--- src/rtl/hdu_client_if.sv ---
// Bus bundle between hdu_client and its environment: upstream request,
// HDU lock/release ports, flush control, status and statistics.
interface hdu_client_if #(
  parameter int ADDR_W = 16,
  parameter int CNT_W  = 5
);
  logic [ADDR_W-1:0] in_addr;
  logic              in_valid;
  logic              in_ready;
  logic              flush_req;
  logic              flush_done;
  logic [ADDR_W-1:0] Raddr;
  logic              Raddr_valid;
  logic              stall_signal;
  logic              wb_done;
  logic [ADDR_W-1:0] Waddr;
  logic              Waddr_valid;
  logic [CNT_W-1:0]  inflight_cnt;
  logic              err_underflow;
  logic              err_deadlock;
  logic [31:0]       stat_stall;
  logic [31:0]       stat_issued;

  modport slave (
    input  in_addr, in_valid, flush_req, stall_signal, wb_done,
    output in_ready, flush_done, Raddr, Raddr_valid, Waddr, Waddr_valid,
           inflight_cnt, err_underflow, err_deadlock, stat_stall, stat_issued
  );

  modport master (
    output in_addr, in_valid, flush_req, stall_signal, wb_done,
    input  in_ready, flush_done, Raddr, Raddr_valid, Waddr, Waddr_valid,
           inflight_cnt, err_underflow, err_deadlock, stat_stall, stat_issued
  );
endinterface

--- src/rtl/hdu_client.sv ---
// HDU client: issues lock reads, tracks in-flight addresses in a FIFO, releases on write-back.
// Optional statistics counters are enabled by defining HDU_CLIENT_STATS_EN.
module hdu_client #(
  parameter int ADDR_W = 16,
  parameter int DEPTH  = 16,
  parameter int CNT_W  = $clog2(DEPTH+1)
) (
  input  logic         clk,
  input  logic         rst,
  hdu_client_if.slave  bus
);
  localparam int PTR_W = $clog2(DEPTH);

  typedef enum logic [1:0] {S_RUN, S_DRAIN, S_FLUSHED} state_t;

  state_t            r_state, w_state_nxt;
  logic [ADDR_W-1:0] r_mem [DEPTH];
  logic [PTR_W-1:0]  r_wr_ptr, r_rd_ptr;
  logic [CNT_W-1:0]  r_cnt;
  logic [ADDR_W-1:0] r_raddr, r_waddr;
  logic              r_raddr_vld, r_waddr_vld;
  logic              r_err_uf, r_err_dl, r_dl_pend;
  logic              w_in_ready, w_push, w_pop, w_empty;

  assign w_empty    = (r_cnt == '0);
  assign w_in_ready = (r_state == S_RUN) & ~bus.stall_signal & (r_cnt < CNT_W'(DEPTH));
  assign w_push     = bus.in_valid & w_in_ready;
  // Pops only see entries present at the start of the cycle.
  assign w_pop      = bus.wb_done & ~w_empty;

  always_comb begin
    w_state_nxt = r_state;
    case (r_state)
      S_RUN:     if (bus.flush_req) w_state_nxt = S_DRAIN;
      S_DRAIN:   if (w_empty && !r_raddr_vld) w_state_nxt = S_FLUSHED;
      S_FLUSHED: if (!bus.flush_req) w_state_nxt = S_RUN;
      default:   w_state_nxt = S_RUN;
    endcase
  end

  always_ff @(posedge clk) begin
    if (!rst) r_state <= S_RUN;
    else      r_state <= w_state_nxt;
  end

  always_ff @(posedge clk) begin
    if (w_push) r_mem[r_wr_ptr] <= bus.in_addr;
  end

  always_ff @(posedge clk) begin
    if (!rst) begin
      r_wr_ptr    <= '0;
      r_rd_ptr    <= '0;
      r_cnt       <= '0;
      r_raddr     <= '0;
      r_raddr_vld <= 1'b0;
      r_waddr     <= '0;
      r_waddr_vld <= 1'b0;
      r_err_uf    <= 1'b0;
      r_err_dl    <= 1'b0;
      r_dl_pend   <= 1'b0;
    end else begin
      if (w_push) r_wr_ptr <= r_wr_ptr + PTR_W'(1);
      if (w_pop)  r_rd_ptr <= r_rd_ptr + PTR_W'(1);
      case ({w_push, w_pop})
        2'b10:   r_cnt <= r_cnt + CNT_W'(1);
        2'b01:   r_cnt <= r_cnt - CNT_W'(1);
        default: r_cnt <= r_cnt;
      endcase
      // A stalled request stays on the HDU port until the stall lifts.
      if (!bus.stall_signal) begin
        r_raddr_vld <= w_push;
        if (w_push) r_raddr <= bus.in_addr;
      end
      r_waddr_vld <= w_pop;
      if (w_pop) r_waddr <= r_mem[r_rd_ptr];
      if (bus.wb_done && w_empty) r_err_uf <= 1'b1;
      r_dl_pend <= bus.stall_signal & w_empty;
      if (bus.stall_signal && w_empty && r_dl_pend) r_err_dl <= 1'b1;
    end
  end

  assign bus.in_ready      = w_in_ready;
  assign bus.flush_done    = (r_state == S_FLUSHED);
  assign bus.Raddr         = r_raddr;
  assign bus.Raddr_valid   = r_raddr_vld;
  assign bus.Waddr         = r_waddr;
  assign bus.Waddr_valid   = r_waddr_vld;
  assign bus.inflight_cnt  = r_cnt;
  assign bus.err_underflow = r_err_uf;
  assign bus.err_deadlock  = r_err_dl;

`ifdef HDU_CLIENT_STATS_EN
  logic [31:0] r_stat_stall, r_stat_issued;

  always_ff @(posedge clk) begin
    if (!rst) begin
      r_stat_stall  <= '0;
      r_stat_issued <= '0;
    end else begin
      if (bus.stall_signal && r_stat_stall != '1) r_stat_stall  <= r_stat_stall + 32'd1;
      if (w_push && r_stat_issued != '1)          r_stat_issued <= r_stat_issued + 32'd1;
    end
  end

  assign bus.stat_stall  = r_stat_stall;
  assign bus.stat_issued = r_stat_issued;
`else
  assign bus.stat_stall  = '0;
  assign bus.stat_issued = '0;
`endif
endmodule
--- src/flat_wrapper.sv ---
// flat-port wrapper written by rule: the top's interface ports become plain ports
module hdu_client_flat 
#(
  parameter int ADDR_W = 16,
  parameter int DEPTH  = 16,
  parameter int CNT_W  = $clog2(DEPTH+1)
)
  (clk, rst, bus_in_addr, bus_in_valid, bus_flush_req, bus_stall_signal, bus_wb_done, bus_in_ready, bus_flush_done, bus_Raddr, bus_Raddr_valid, bus_Waddr, bus_Waddr_valid, bus_inflight_cnt, bus_err_underflow, bus_err_deadlock, bus_stat_stall, bus_stat_issued);
  hdu_client_if #(.ADDR_W(ADDR_W), .CNT_W(CNT_W)) bus_i ();
  input  logic clk;
  input  logic rst;
  input wire logic [$bits(bus_i.in_addr)-1:0] bus_in_addr;
  input wire logic [$bits(bus_i.in_valid)-1:0] bus_in_valid;
  input wire logic [$bits(bus_i.flush_req)-1:0] bus_flush_req;
  input wire logic [$bits(bus_i.stall_signal)-1:0] bus_stall_signal;
  input wire logic [$bits(bus_i.wb_done)-1:0] bus_wb_done;
  output wire logic [$bits(bus_i.in_ready)-1:0] bus_in_ready;
  output wire logic [$bits(bus_i.flush_done)-1:0] bus_flush_done;
  output wire logic [$bits(bus_i.Raddr)-1:0] bus_Raddr;
  output wire logic [$bits(bus_i.Raddr_valid)-1:0] bus_Raddr_valid;
  output wire logic [$bits(bus_i.Waddr)-1:0] bus_Waddr;
  output wire logic [$bits(bus_i.Waddr_valid)-1:0] bus_Waddr_valid;
  output wire logic [$bits(bus_i.inflight_cnt)-1:0] bus_inflight_cnt;
  output wire logic [$bits(bus_i.err_underflow)-1:0] bus_err_underflow;
  output wire logic [$bits(bus_i.err_deadlock)-1:0] bus_err_deadlock;
  output wire logic [$bits(bus_i.stat_stall)-1:0] bus_stat_stall;
  output wire logic [$bits(bus_i.stat_issued)-1:0] bus_stat_issued;
  assign bus_i.in_addr = bus_in_addr;
  assign bus_i.in_valid = bus_in_valid;
  assign bus_i.flush_req = bus_flush_req;
  assign bus_i.stall_signal = bus_stall_signal;
  assign bus_i.wb_done = bus_wb_done;
  assign bus_in_ready = bus_i.in_ready;
  assign bus_flush_done = bus_i.flush_done;
  assign bus_Raddr = bus_i.Raddr;
  assign bus_Raddr_valid = bus_i.Raddr_valid;
  assign bus_Waddr = bus_i.Waddr;
  assign bus_Waddr_valid = bus_i.Waddr_valid;
  assign bus_inflight_cnt = bus_i.inflight_cnt;
  assign bus_err_underflow = bus_i.err_underflow;
  assign bus_err_deadlock = bus_i.err_deadlock;
  assign bus_stat_stall = bus_i.stat_stall;
  assign bus_stat_issued = bus_i.stat_issued;
  hdu_client #(.ADDR_W(ADDR_W), .DEPTH(DEPTH), .CNT_W(CNT_W)) u_core (.clk(clk), .rst(rst), .bus(bus_i));
endmodule
--- config.mk ---
export PLATFORM = ihp-sg13g2
export DESIGN_NAME = hdu_client_flat
export DESIGN_NICKNAME = d
export VERILOG_FILES = /design/src/rtl/hdu_client_if.sv /design/src/rtl/hdu_client.sv /design/src/flat_wrapper.sv
export SDC_FILE = /design/constraint.sdc
export NUM_CORES = 1
export LEC_CHECK = 0
export BUFFER_PORTS_ARGS = -buffer_cell sg13g2_buf_4
export CAP_MARGIN = 20
export CORE_MARGIN = 20
export CORE_UTILIZATION = 30
export DETAILED_ROUTE_END_ITERATION = 8
export GPL_TIMING_DRIVEN = 0
export PLACE_DENSITY = 0.46
export SYNTH_ARGS = -nofsm -noshare
export SYNTH_HDL_FRONTEND = slang
export SYNTH_SLANG_ARGS = --single-unit
--- constraint.sdc ---
create_clock -name clk -period 3.2 [get_ports clk]
set_input_delay 0.32 -clock clk [delete_from_list [all_inputs] [get_ports clk]]
set_output_delay 0.32 -clock clk [all_outputs]
set_load 0.03 [all_outputs]
**Word level (Yosys, flattened, before mapping)**

Memory sizes are Yosys's and may differ from the RTL's. A register that Yosys moved wholly into a read port is not among the register bits.
Cells that the tools add are included.

- Register bits: 36
- Bits in latches: 0
- Bits in writable memories: 256
- Memory bits (read-only): 0
- Bits of input ports: 22
- Output and inout port bits: 107
- Word-level logic and storage cells: 48
- Memories kept: 1

Memory list:

| memory | words | width | rd ports | clocked after memory_dff | write ports | RTL line | source |
|---|---|---|---|---|---|---|---|
| u_core.r_mem | 16 | 16 | 1 | 1 | 1 | hdu_client.sv:17 | `logic [ADDR_W-1:0] r_mem [DEPTH];` |

- $add $sub $neg: 4
- $mul: 0
- Divide/modulo/power cells: 0
- $lt $le $gt $ge: 1
- Equality and inequality tests: 7
- Shift-type cells: 0
- Muxes and demuxes: 7
- Bitwise operators: 7
- Reduce and logical (&&, ||, !) cells: 11

Operator list:

| operator | number |
|---|---|
| $pmux W5 S2 | 1 |
| $add A4 B1 Y4 const B | 2 |
| $mux W2 | 3 |
| $pmux W2 S3 | 1 |
| $add A5 B1 Y5 const B | 1 |
| $and A1 B1 Y1 | 5 |
| $logic_not A5 Y1 | 1 |
| $lt A5 B5 Y1 const B | 1 |
| $sub A5 B1 Y5 const B | 1 |
| $eq A2 B1 Y1 const B | 2 |
| $eq A2 B2 Y1 const B | 2 |
| $logic_and A1 B1 Y1 | 4 |
| $ne A2 B2 Y1 const B | 2 |
| $reduce_and A3 Y1 | 1 |
| $logic_not A1 Y1 | 2 |
| $logic_not A2 Y1 | 1 |
| $mux W1 | 2 |
| $ne A2 B1 Y1 const B | 1 |
| $not A1 Y1 | 2 |
| $reduce_and A2 Y1 | 1 |
| $reduce_bool A2 Y1 | 1 |

**Depth between registers and ports, before layout**

Gate-level depths: netlist (run 1).

- Word-level depth: 6
- Gate-level depth with buffers: 9
- Depth with buffers taken out: 5

**Least setup slack after synthesis (run 1)**

Ideal clock, no wire load.

- Path kind: flip-flop to flip-flop
- Start point: register u_core.r_cnt[4], in the netlist u_core.bus.inflight_cnt[4]
- End point: memory u_core.r_mem[8][10]
- Library setup time: 0.118 ns
- Arrival: 1.305 ns
- Required time: 3.082 ns
- Setup slack: 1.777 ns
- Cell stages (with the launch flop): 10
- Buffers on the path: 5
- Period minus slack after synthesis: 1.423 ns
- Path through: dfrbpq_1 -> buf_8 -> or4_1 -> buf_8 -> nor2_1 -> buf_4 -> nand4_1 -> buf_4 -> buf_4 -> mux2_1

- Word-level cells in the longest chain between the ends: 5

Ends and longest elaborated chain:

| element | RTL line | source |
|---|---|---|
| start, declared | hdu_client.sv:19 | `logic [CNT_W-1:0] r_cnt;` |
| start signal, assigned | hdu_client.sv:66 | `2'b10: r_cnt <= r_cnt + CNT_W'(1);` |
| start signal, assigned | hdu_client.sv:67 | `2'b01: r_cnt <= r_cnt - CNT_W'(1);` |
| start signal, assigned | hdu_client.sv:68 | `default: r_cnt <= r_cnt;` |
| $lt A5 B5 Y1 | hdu_client.sv:26 | `assign w_in_ready = (r_state == S_RUN) & ~bus.stall_signal & (r_cnt < CNT_W'(DEPTH));` |
| $and A1 B1 Y1 | hdu_client.sv:26 |  |
| $and A1 B1 Y1 | hdu_client.sv:27 | `assign w_push = bus.in_valid & w_in_ready;` |
| $mux W1 | hdu_client.sv:47 | `if (w_push) r_mem[r_wr_ptr] <= bus.in_addr;` |
| $mux W1 (implied by the code) | hdu_client.sv:47 |  |
| end, declared | hdu_client.sv:17 |  |

No other way between the ends.

==> impl_metrics.py, run 1 <==
metrics = {
    "logic_synthesis": {
        "yosysUniqueCellTypes": 33,
        "synth_comb_area_leader": "multiplexers",
        "synth-compound-area-share_pct": 1.66,
        "yosysSeqAreaShare_pct": 56.9,
        "synth_flop_cell": "dfrbpq_1",
        "synth.mux.area_fraction_pct": 29.4,
        "syn_area_per_cell_um2": 25.9,
        "synth_warnings": 1,
        "synth_xor_area_share_pct": 0.274,
        "synth_seq_cells": 308,
        "yosys.area_share.simple_pct": 4.29,
        "syn_area_um2": 26500,
        "synthCells": 1024,
    },
    "critical_path": {
        "crit_type": "reg -> reg",
        "end_kind": "register",
        "timing.rr.start": "u_core.r_rd_ptr[1]",
        "start_kind": "register",
        "r2r_end": "u_core.bus.Waddr[4]",
        "reg2reg_slack_ns": 0.76,
        "critPathArrivalTime_ns": 2.57,
        "critPathMaxFanout": 8,
        "r2r_cells": 9,
        "crit_required_ns": 3.33,
    },
    "route": {
        "drc": 0,
        "ant_nets": 0,
        "vias": 8646,
        "drt_iter0_drc": 247,
        "wl_mm": 63.4,
        "wl_metal4_um": 228,
        "wl_metal2_mm": 31.2,
        "route.metal3.wl_mm": 32.0,
        "wl_per_cell_um": 40.8,
        "avgViaCountPerCell": 5.56,
        "dr.pass1.iters": 4,
    },
    "floorplan": {
        "n_tap_cell": 0,
        "core_area_um2": 86500,
        "fp.dieW_um": 337,
        "row_count": 77,
        "die_height_um": 337,
        "start_util_pct": 30.7,
        "dieArea_um2": 114000,
        "io_pins": 129,
    },
    "clock_tree": {
        "clk_pin_slew_ns": 0.03,
        "cts_tree": "done",
        "cts_hold_buf": 0,
        "insertion_delay_ns": 0.27,
        "h-tree-depth": 3,
        "clockRootBuffer": "buf_16",
        "clockBufferDepth": 3,
        "postCtsSetupBuffers": 0,
        "clock_sinks": 308,
        "cts_resized": 0,
        "cts_buffers": 48,
    },
    "cells_and_area": {
        "nets": 1576,
        "diodes": 0,
        "multiInputGateArea_um2": 9450,
        "drive_gt1_share_pct": 9.14,
        "seq_area_um2": 15100,
        "area_growth_syn_to_layout_pct": 22.8,
        "stdcell_area_um2": 32600,
        "fillers": 5203,
    },
    "sta": {
        "fin_crit_ns": 2.44,
        "fmax_ghz": 0.410,
        "tightestPinTransition_ns": 0.663,
        "finalSetupTns_ns": 0,
        "final-setup-viol-count": 0,
        "rsz0062_at_grt": "no",
        "final_max_slew_viol_count": 0,
        "drv_fanout": 0,
        "hold_viol": 0,
        "min_period_over_period_pct": 76.3,
        "clock-skew-final_ns": 0.00726,
        "slew_headroom_pct": 73.6,
    },
    "job": {
        "cap_violations": 0,
    },
    "placement": {
        "gp_congestion": 0.471,
        "dp_hpwl_mm": 47.0,
        "place_area_um2": 30300,
        "portBuffers": 45,
    },
    "worst_hold_path": {
        "hp-start": "bus_stall_signal",
        "hold_depth": 2,
        "worstHoldPathType": "in -> reg",
        "hold_path_end": "u_core.r_dl_pend",
    },
    "power_and_ir_drop": {
        "p_leak_nw": 3580,
        "peakVddDrop_mv": 9.01,
        "powerDensity_nw_per_um2": 335,
    },
    "global_routing": {
        "grt_antenna_before_repair": 0,
        "grt_overflow": 0,
        "track_usage_pct": 7.29,
        "grt_max_degree": 9,
        "grt_pass1_vias": 9640,
        "grt_pass1_wl_mm": 87.9,
    },
    "outcome": {
        "status": "finished, final reports clean",
    },
}
-- kinds of logic after synthesis --
| group | count (synthesis) |
|---|---|
| buf+inv | 183 |
| xor+xnor | 5 |
| simple gates | 136 |
| other cells | 2 |
| mux | 342 |
| compound gates | 48 |
| flops | 308 |
-- cell usage in the layout, fill, tap and decap left out, types with 19 or more instances in the layout --
cell type / n
a21oi_1: 41
buf_1: 192
buf_16: 57
buf_4: 62
dfrbpq_1: 308
mux2_1: 262
mux4_1: 80
nand2_1: 68
nor2_1: 19
tiehi: 308
tielo: 64
-- cell type report --
class | instances | share of cell area (%)
Multi-Input combinational cell | 531 | 29.0
Timing Repair Buffer | 110 | 3.46
Clock buffer | 49 | 6.83
Tie cell | 372 | 8.29
Sequential cell | 308 | 46.3
Clock inverter | 1 | 0.0334
Buffer | 171 | 5.72
Inverter | 12 | 0.290
-- routing by layer --
layer	GRT usage (%)	share of wire, %	vias to the layer above
Metal1	-	-	4622
Metal2	16.1	49	3982
Metal3	13.3	50	42
Metal4	0	0.36	0
Metal5	0	0	-
-- stage by stage --
stage          std cells  hold slack [ns]  util (%)  total power, W  worst slack (ns)
4_1_cts             1554            0.157      37.6          0.0110             0.698
5_1_grt             1554            0.147      37.6          0.0112             0.576
2_1_floorplan       1394            0.250         -         0.00701              1.78
3_3_place_gp        1439            0.274      34.5         0.00748              1.28
3_5_place_dp        1504            0.273      35.1         0.00754             0.696
6_report            1554            0.212      37.6          0.0109             0.759
-- sequential cells by signal, indices dropped and copies added (netlist names) --
| register | flops |
|---|---|
| u_core.r_mem | 256 |
| u_core.bus.Raddr | 16 |
| u_core.bus.Waddr | 16 |
| u_core.bus.inflight_cnt | 5 |
| u_core.r_rd_ptr | 4 |
| u_core.r_wr_ptr | 4 |
| u_core.r_state | 2 |
| u_core.bus.Raddr_valid | 1 |
| u_core.bus.Waddr_valid | 1 |
| u_core.bus.err_deadlock | 1 |
| u_core.bus.err_underflow | 1 |
| u_core.r_dl_pend | 1 |
-- cell usage after synthesis (2+ instances only) --
master | instances | area (µm²)
buf_16 | 8 | 363
buf_2 | 8 | 72.6
buf_4 | 17 | 247
and2_1 | 5 | 45.4
nand2b_1 | 5 | 45.4
or4_1 | 2 | 29.0
nand2_1 | 68 | 494
a22oi_1 | 3 | 32.5
inv_1 | 11 | 59.9
a21oi_1 | 41 | 372
buf_1 | 127 | 922
nor3_1 | 2 | 18.1
buf_8 | 11 | 259
xnor2_1 | 4 | 58.1
or2_1 | 8 | 72.6
nor2_1 | 19 | 138
nand4_1 | 8 | 87.1
o21ai_1 | 4 | 36.3
mux4_1 | 80 | 3050
dfrbpq_1 | 308 | 15100
nand3_1 | 6 | 54.4
and3_1 | 2 | 25.4
nor4_1 | 5 | 54.4
mux2_1 | 262 | 4750
nand3b_1 | 2 | 25.4
-- critical path: stages (launching register included) --
cell and delay [ns]:
dfrbpq_1 0.17, buf_2 0.09, buf_4 0.12, buf_1 0.42
buf_2 0.27, buf_1 0.48, mux4_1 0.38, mux4_1 0.22
nand2_1 0.07, a21oi_1 0.07
-- worst max-delay path by stage --
stage / start / to / slack (ns)
after floorplan: u_core.bus.inflight_cnt[4] / u_core.r_mem[8][10] / 1.78
after global placement: bus_stall_signal / u_core.bus.Raddr[5] / 1.28
after CTS: u_core.r_rd_ptr[1] / u_core.bus.Waddr[5] / 0.70
after global routing: u_core.r_rd_ptr[1] / u_core.bus.Waddr[6] / 0.58
after detailed placement: u_core.r_rd_ptr[1] / u_core.bus.Waddr[5] / 0.70
final: u_core.r_rd_ptr[1] / u_core.bus.Waddr[4] / 0.76
-- power breakdown --
group | switching, W | internal, W | total (W)
combinational | 0.000762 | 0.000841 | 0.00160
clock | 0.00120 | 0.00223 | 0.00343
sequential | 0.000133 | 0.00574 | 0.00587
Power figures use the tool's default switching activity.
==> run 2, diff against run 1 <==
Settings changed: PLACE_DENSITY 0.46 to 0.47.
Clock period 3.2 ns to 2 ns, I/O delays scaled along.
==> run 2 against run 1 <==
Against the previous run: worst setup slack lost 0.63 ns; non-clock buffer count grew 2; count of clock-buffer cells in the layout is the same; sequential power up 60%; first-iteration DRC count grew 34%; routed wire length shrank 2.0%.
==> impl_metrics.py, run 2 (synthesis gave the netlist of run 1 again) <==
metrics = {
    "power_and_ir_drop": {
        "p_comb_share_pct": 14.8,
        "p_leak_nw": 3580,
        "p_int_w": 0.0141,
        "powerDensity_nw_per_um2": 535,
        "swShare_pct": 19.3,
        "switchingPower_w": 0.00338,
        "peakVddDrop_mv": 5.34,
        "clkPwrFrac_pct": 31.5,
        "power_w": 0.0175,
        "p_seq_share_pct": 53.7,
    },
    "floorplan": {
        "start_util_pct": 30.7,
        "fp.dieW_um": 337,
        "n_tap_cell": 0,
        "io_pins": 129,
        "die_height_um": 337,
        "dieArea_um2": 114000,
        "core_area_um2": 86500,
        "row_count": 77,
    },
    "critical_path": {
        "crit_buf_inv": 8,
        "critPathTopFamily": "buffers and inverters",
        "crit_required_ns": 2.15,
        "path_cells": "buf_8 -> or4_1 -> buf_8 -> inv_16 -> buf_1 -> nand4_1 -> buf_2 -> nand2b_1 -> buf_4 -> buf_16 -> buf_2 -> mux2_1",
        "max_stage_delay_ns": 0.22,
        "end_kind": "register",
        "crit_slowest_cell": "or4_1",
        "critPathMaxFanout": 8,
        "critPathArrivalTime_ns": 2.02,
        "crit_type": "reg -> reg",
        "start_kind": "register",
    },
    "placement": {
        "place_inst": 1504,
        "place_area_um2": 30300,
        "dp_hpwl_mm": 46.4,
        "portBuffers": 45,
        "gp_congestion": 0.463,
    },
    "global_routing": {
        "track_usage_pct": 7.10,
        "grt_overflow": 0,
        "grt_max_degree": 9,
        "grt_antenna_before_repair": 0,
        "grt_pass1_wl_mm": 85.8,
        "grt_pass1_vias": 9496,
    },
    "clock_tree": {
        "h-tree-depth": 3,
        "cts_buffers": 48,
        "clk_pin_slew_ns": 0.03,
        "insertion_delay_ns": 0.28,
        "clockRootBuffer": "buf_16",
        "clock_sinks": 308,
        "cts_tree": "done",
        "clockBufferDepth": 3,
        "cts_hold_buf": 0,
    },
    "route": {
        "ant_nets": 0,
        "wl_per_cell_um": 39.9,
        "drc": 0,
        "avgViaCountPerCell": 5.62,
        "drt_iter0_drc": 331,
        "dr.pass1.iters": 4,
        "vias": 8741,
        "wl_mm": 62.2,
    },
    "job": {
        "cap_violations": 0,
    },
    "cells_and_area": {
        "largest_reg_flops": 256,
        "stdcell_area_um2": 32600,
        "nets": 1578,
        "fillers": 5205,
        "area_growth_syn_to_layout_pct": 23.1,
        "diodes": 0,
        "seq_area_um2": 15100,
        "drive_gt1_share_pct": 10.8,
        "multiInputGateArea_um2": 9450,
        "top_register": "u_core.r_mem",
        "fin_cells": 1556,
        "final_cell_mix": "dfrbpq_1, tiehi, mux2_1",
    },
    "sta": {
        "hold_viol": 0,
        "final_max_slew_viol_count": 0,
        "rsz0062_at_grt": "no",
        "slew_headroom_pct": 76.8,
        "final-setup-viol-count": 0,
        "min_period_over_period_pct": 93.3,
        "tightestPinTransition_ns": 0.581,
        "clock-skew-final_ns": 0.0114,
        "fin_crit_ns": 1.87,
        "drv_fanout": 0,
        "fmax_ghz": 0.536,
    },
    "worst_hold_path": {
        "worstHoldPathType": "in -> reg",
    },
    "outcome": {
        "status": "finished, final reports clean",
    },
}
[run 2: cell count changes in the layout (fill, tap and decap cells not counted)]
| cell | before | now |
|---|---|---|
| buf_1 | 192 | 168 |
| buf_2 | 8 | 29 |
| buf_4 | 62 | 67 |
[run 2: worst paths after layout]
path | startpoint | slack [ns] | to | cells after the start
worst max-delay path | u_core.bus.inflight_cnt[4] | 0.13 | u_core.r_mem[1][7] | 12
worst min-delay path | bus_stall_signal | 0.1 | u_core.r_dl_pend | 2
worst max register to register | u_core.bus.inflight_cnt[4] | 0.13 | u_core.r_mem[1][7] | 12
worst min register to register | u_core.r_state[1] | 0.27 | u_core.r_state[0] | 1
[run 2: final cells by class]
cell class,count,share of cell area (%)
clock buffers,49,6.81
flip-flops and latches,308,46.2
clock inverters,1,0.0333
tie cells,372,8.27
repair buffers,112,3.71
inverters,12,0.289
multi-input cells,531,29.0
plain buffers,171,5.72
[run 2: what timing repair did]
| action | in CTS | in global routing |
|---|---|---|
| endpoints found under the setup margin | 101 | 97 |
| resized for setup | 20 | 9 |
| setup buffers | 0 | 2 |
| pin swaps | 0 | 3 |
| endpoints found under the hold margin | 0 | 0 |
[run 2: through the flow]
stage	setup TNS, ns	util (%)	hold slack (ns)	setup WS [ns]
3_5_place_dp	-8.25	35.1	0.266	-0.527
4_1_cts	0	37.7	0.0442	0.00298
3_3_place_gp	0	34.5	0.265	0.0859
6_report	0	37.8	0.0956	0.133
5_1_grt	0	37.8	0.0283	0.00123
2_1_floorplan	0	-	0.250	0.577
[run 2: metal layers]
metal	GRT usage, %	routed length (µm)	vias up
Metal1	-	-	4626
Metal2	16.5	32100	4071
Metal3	12.3	29700	44
Metal4	0	354	0
Metal5	0	0	-
[run 2: power by group through the flow]
stage | combinational (W) | sequential (W) | clock, W
after floorplan | 0.00169 | 0.00952 | 0
after global placement | 0.00254 | 0.00945 | 0
after detailed placement | 0.00262 | 0.00945 | 0
after CTS | 0.00263 | 0.00938 | 0.00558
after global routing | 0.00281 | 0.00942 | 0.00581
final | 0.00259 | 0.00938 | 0.00551
==> run 3, diff against run 2 <==
Settings changed: CORE_MARGIN 20 to 18, PLACE_DENSITY 0.47 to 0.46, SLEW_MARGIN from default to 20.
Clock period 2 ns to 2.3 ns, I/O delays scaled along.
==> run 3 against run 2 <==
Against the previous run: final area down 0.25%; utilization fell by 0.52 points; sequential power shrank 13%; die area fell by 2.4%; largest cell class unchanged; register-to-register slack better by 0.07 ns.
==> impl_metrics.py, run 3 (synthesis gave the netlist of run 1 again) <==
metrics = {
    "clock_tree": {
        "clockRootBuffer": "buf_16",
        "h-tree-depth": 3,
        "postCtsSetupBuffers": 0,
        "cts_hold_buf": 0,
        "clockBufferDepth": 3,
        "clk_pin_slew_ns": 0.02,
        "cts_buffers": 48,
        "insertion_delay_ns": 0.28,
        "clock_sinks": 308,
        "cts_tree": "done",
    },
    "route": {
        "wl_mm": 63.1,
        "avgViaCountPerCell": 5.66,
        "wl_per_cell_um": 40.6,
        "ant_nets": 0,
        "drc": 0,
        "vias": 8793,
        "drt_iter0_drc": 331,
        "dr.pass1.iters": 4,
    },
    "placement": {
        "dp_hpwl_mm": 47.8,
        "portBuffers": 45,
        "place_inst": 1504,
        "gp_congestion": 0.502,
    },
    "critical_path": {
        "path_cells": "buf_2 -> buf_4 -> buf_2 -> buf_2 -> buf_1 -> mux4_1 -> mux4_1 -> nand2_1 -> a21oi_1",
        "start_kind": "register",
        "critPathArrivalTime_ns": 2.24,
        "crit_slowest_cell": "buf_1",
        "critPathTopFamily": "buffers and inverters",
        "path_depth": 9,
        "r2r_cells": 9,
        "max_stage_delay_ns": 0.40,
        "crit_type": "reg -> reg",
        "end_kind": "register",
        "crit_required_ns": 2.44,
        "crit_buf_inv": 5,
        "critPathMaxFanout": 8,
        "cp_common_cell": "buf_2",
    },
    "cells_and_area": {
        "drive_gt1_share_pct": 9.40,
        "fin_cells": 1554,
        "diodes": 0,
        "nets": 1576,
        "top_register": "u_core.r_mem",
        "final_cell_mix": "dfrbpq_1, tiehi, mux2_1",
        "largest_reg_flops": 256,
        "area_growth_syn_to_layout_pct": 22.8,
        "post-route-util_pct": 37.2,
        "fillers": 5259,
    },
    "sta": {
        "hold_viol": 0,
        "drv_fanout": 0,
        "fmax_ghz": 0.476,
        "finalSetupTns_ns": 0,
        "slew_headroom_pct": 75.6,
        "rsz0062_at_grt": "no",
        "final-setup-viol-count": 0,
        "tightestPinTransition_ns": 0.612,
        "fin_crit_ns": 2.10,
        "clock-skew-final_ns": 0.00801,
        "final_max_slew_viol_count": 0,
        "min_period_over_period_pct": 91.3,
    },
    "outcome": {
        "status": "finished, final reports clean",
    },
    "worst_hold_path": {
        "hold_depth": 2,
        "worstHoldPathType": "in -> reg",
    },
    "global_routing": {
        "grt_antenna_before_repair": 0,
        "grt_pass1_vias": 9687,
        "grt_max_degree": 9,
        "track_usage_pct": 7.43,
        "grt_pass1_wl_mm": 88.1,
        "grt_overflow": 0,
    },
    "power_and_ir_drop": {
        "p_leak_nw": 3650,
        "powerDensity_nw_per_um2": 466,
        "peakVddDrop_mv": 3.64,
    },
    "floorplan": {
        "core_area_um2": 87500,
        "die_height_um": 333,
        "fp.dieW_um": 333,
        "start_util_pct": 30.3,
        "dieArea_um2": 111000,
        "n_tap_cell": 0,
        "io_pins": 129,
        "row_count": 78,
    },
    "job": {
        "cap_violations": 0,
    },
}
[run 3: report_power, final]
part / switching, W / internal, W
clock network: 0.00167 / 0.00310
registers: 0.000186 / 0.00798
logic: 0.00107 / 0.00117
total: 0.00293 / 0.0123
[run 3: area by class of cell]
| cell class | count | area (µm²) | area share, % |
|---|---|---|---|
| Clock inverter | 1 | 10.9 | 0.0334 |
| Buffer | 171 | 1860 | 5.72 |
| Clock buffer | 49 | 2220 | 6.83 |
| Timing Repair Buffer | 110 | 1130 | 3.48 |
| Tie cell | 372 | 2700 | 8.29 |
| Inverter | 12 | 94.3 | 0.290 |
| Sequential cell | 308 | 15100 | 46.3 |
| Multi-Input combinational cell | 531 | 9450 | 29.0 |
[run 3: worst register-to-register path, delay by kind of cell, from the launching register on]
| family | cells | stage delay [ns] |
|---|---|---|
| buf+inv | 5 | 1.11 |
| mux | 2 | 0.52 |
| flops | 1 | 0.17 |
| simple gates | 1 | 0.09 |
| compound gates | 1 | 0.08 |
[run 3: timing repair]
item / 4_1_cts / 5_1_grt
pin swaps: 0 / 0
hold endpoints to repair: 0 / 0
endpoints found under the setup margin: 8 / 13
gates resized for setup: 1 / 3
[run 3: path summary, 6_finish.rpt]
path,slack (ns),endpoint,from
max,0.20,u_core.bus.Waddr[14],u_core.r_rd_ptr[1]
min,0.13,u_core.r_dl_pend,bus_stall_signal
max reg2reg,0.20,u_core.bus.Waddr[14],u_core.r_rd_ptr[1]
min reg2reg,0.27,u_core.r_state[0],u_core.r_state[1]
[run 3: per-stage QoR]
stage	hold slack, ns	setup WS (ns)	cell area (µm²)	power [W]
after floorplan	0.250	0.877	29200	0.00975
after global placement	0.267	0.380	29900	0.0104
after detailed placement	0.264	-0.163	30300	0.0105
after CTS	0.0742	0.00175	32600	0.0153
after global routing	0.0642	0.00912	32600	0.0157
final	0.127	0.200	32600	0.0152
[run 3: per-layer routing]
layer | vias to the layer above | GRT usage, % | wire (µm)
Metal1 | 4624 | - | -
Metal2 | 4110 | 17.2 | 32500
Metal3 | 55 | 12.9 | 30300
Metal4 | 4 | 0 | 285
Metal5 | - | 0 | 14
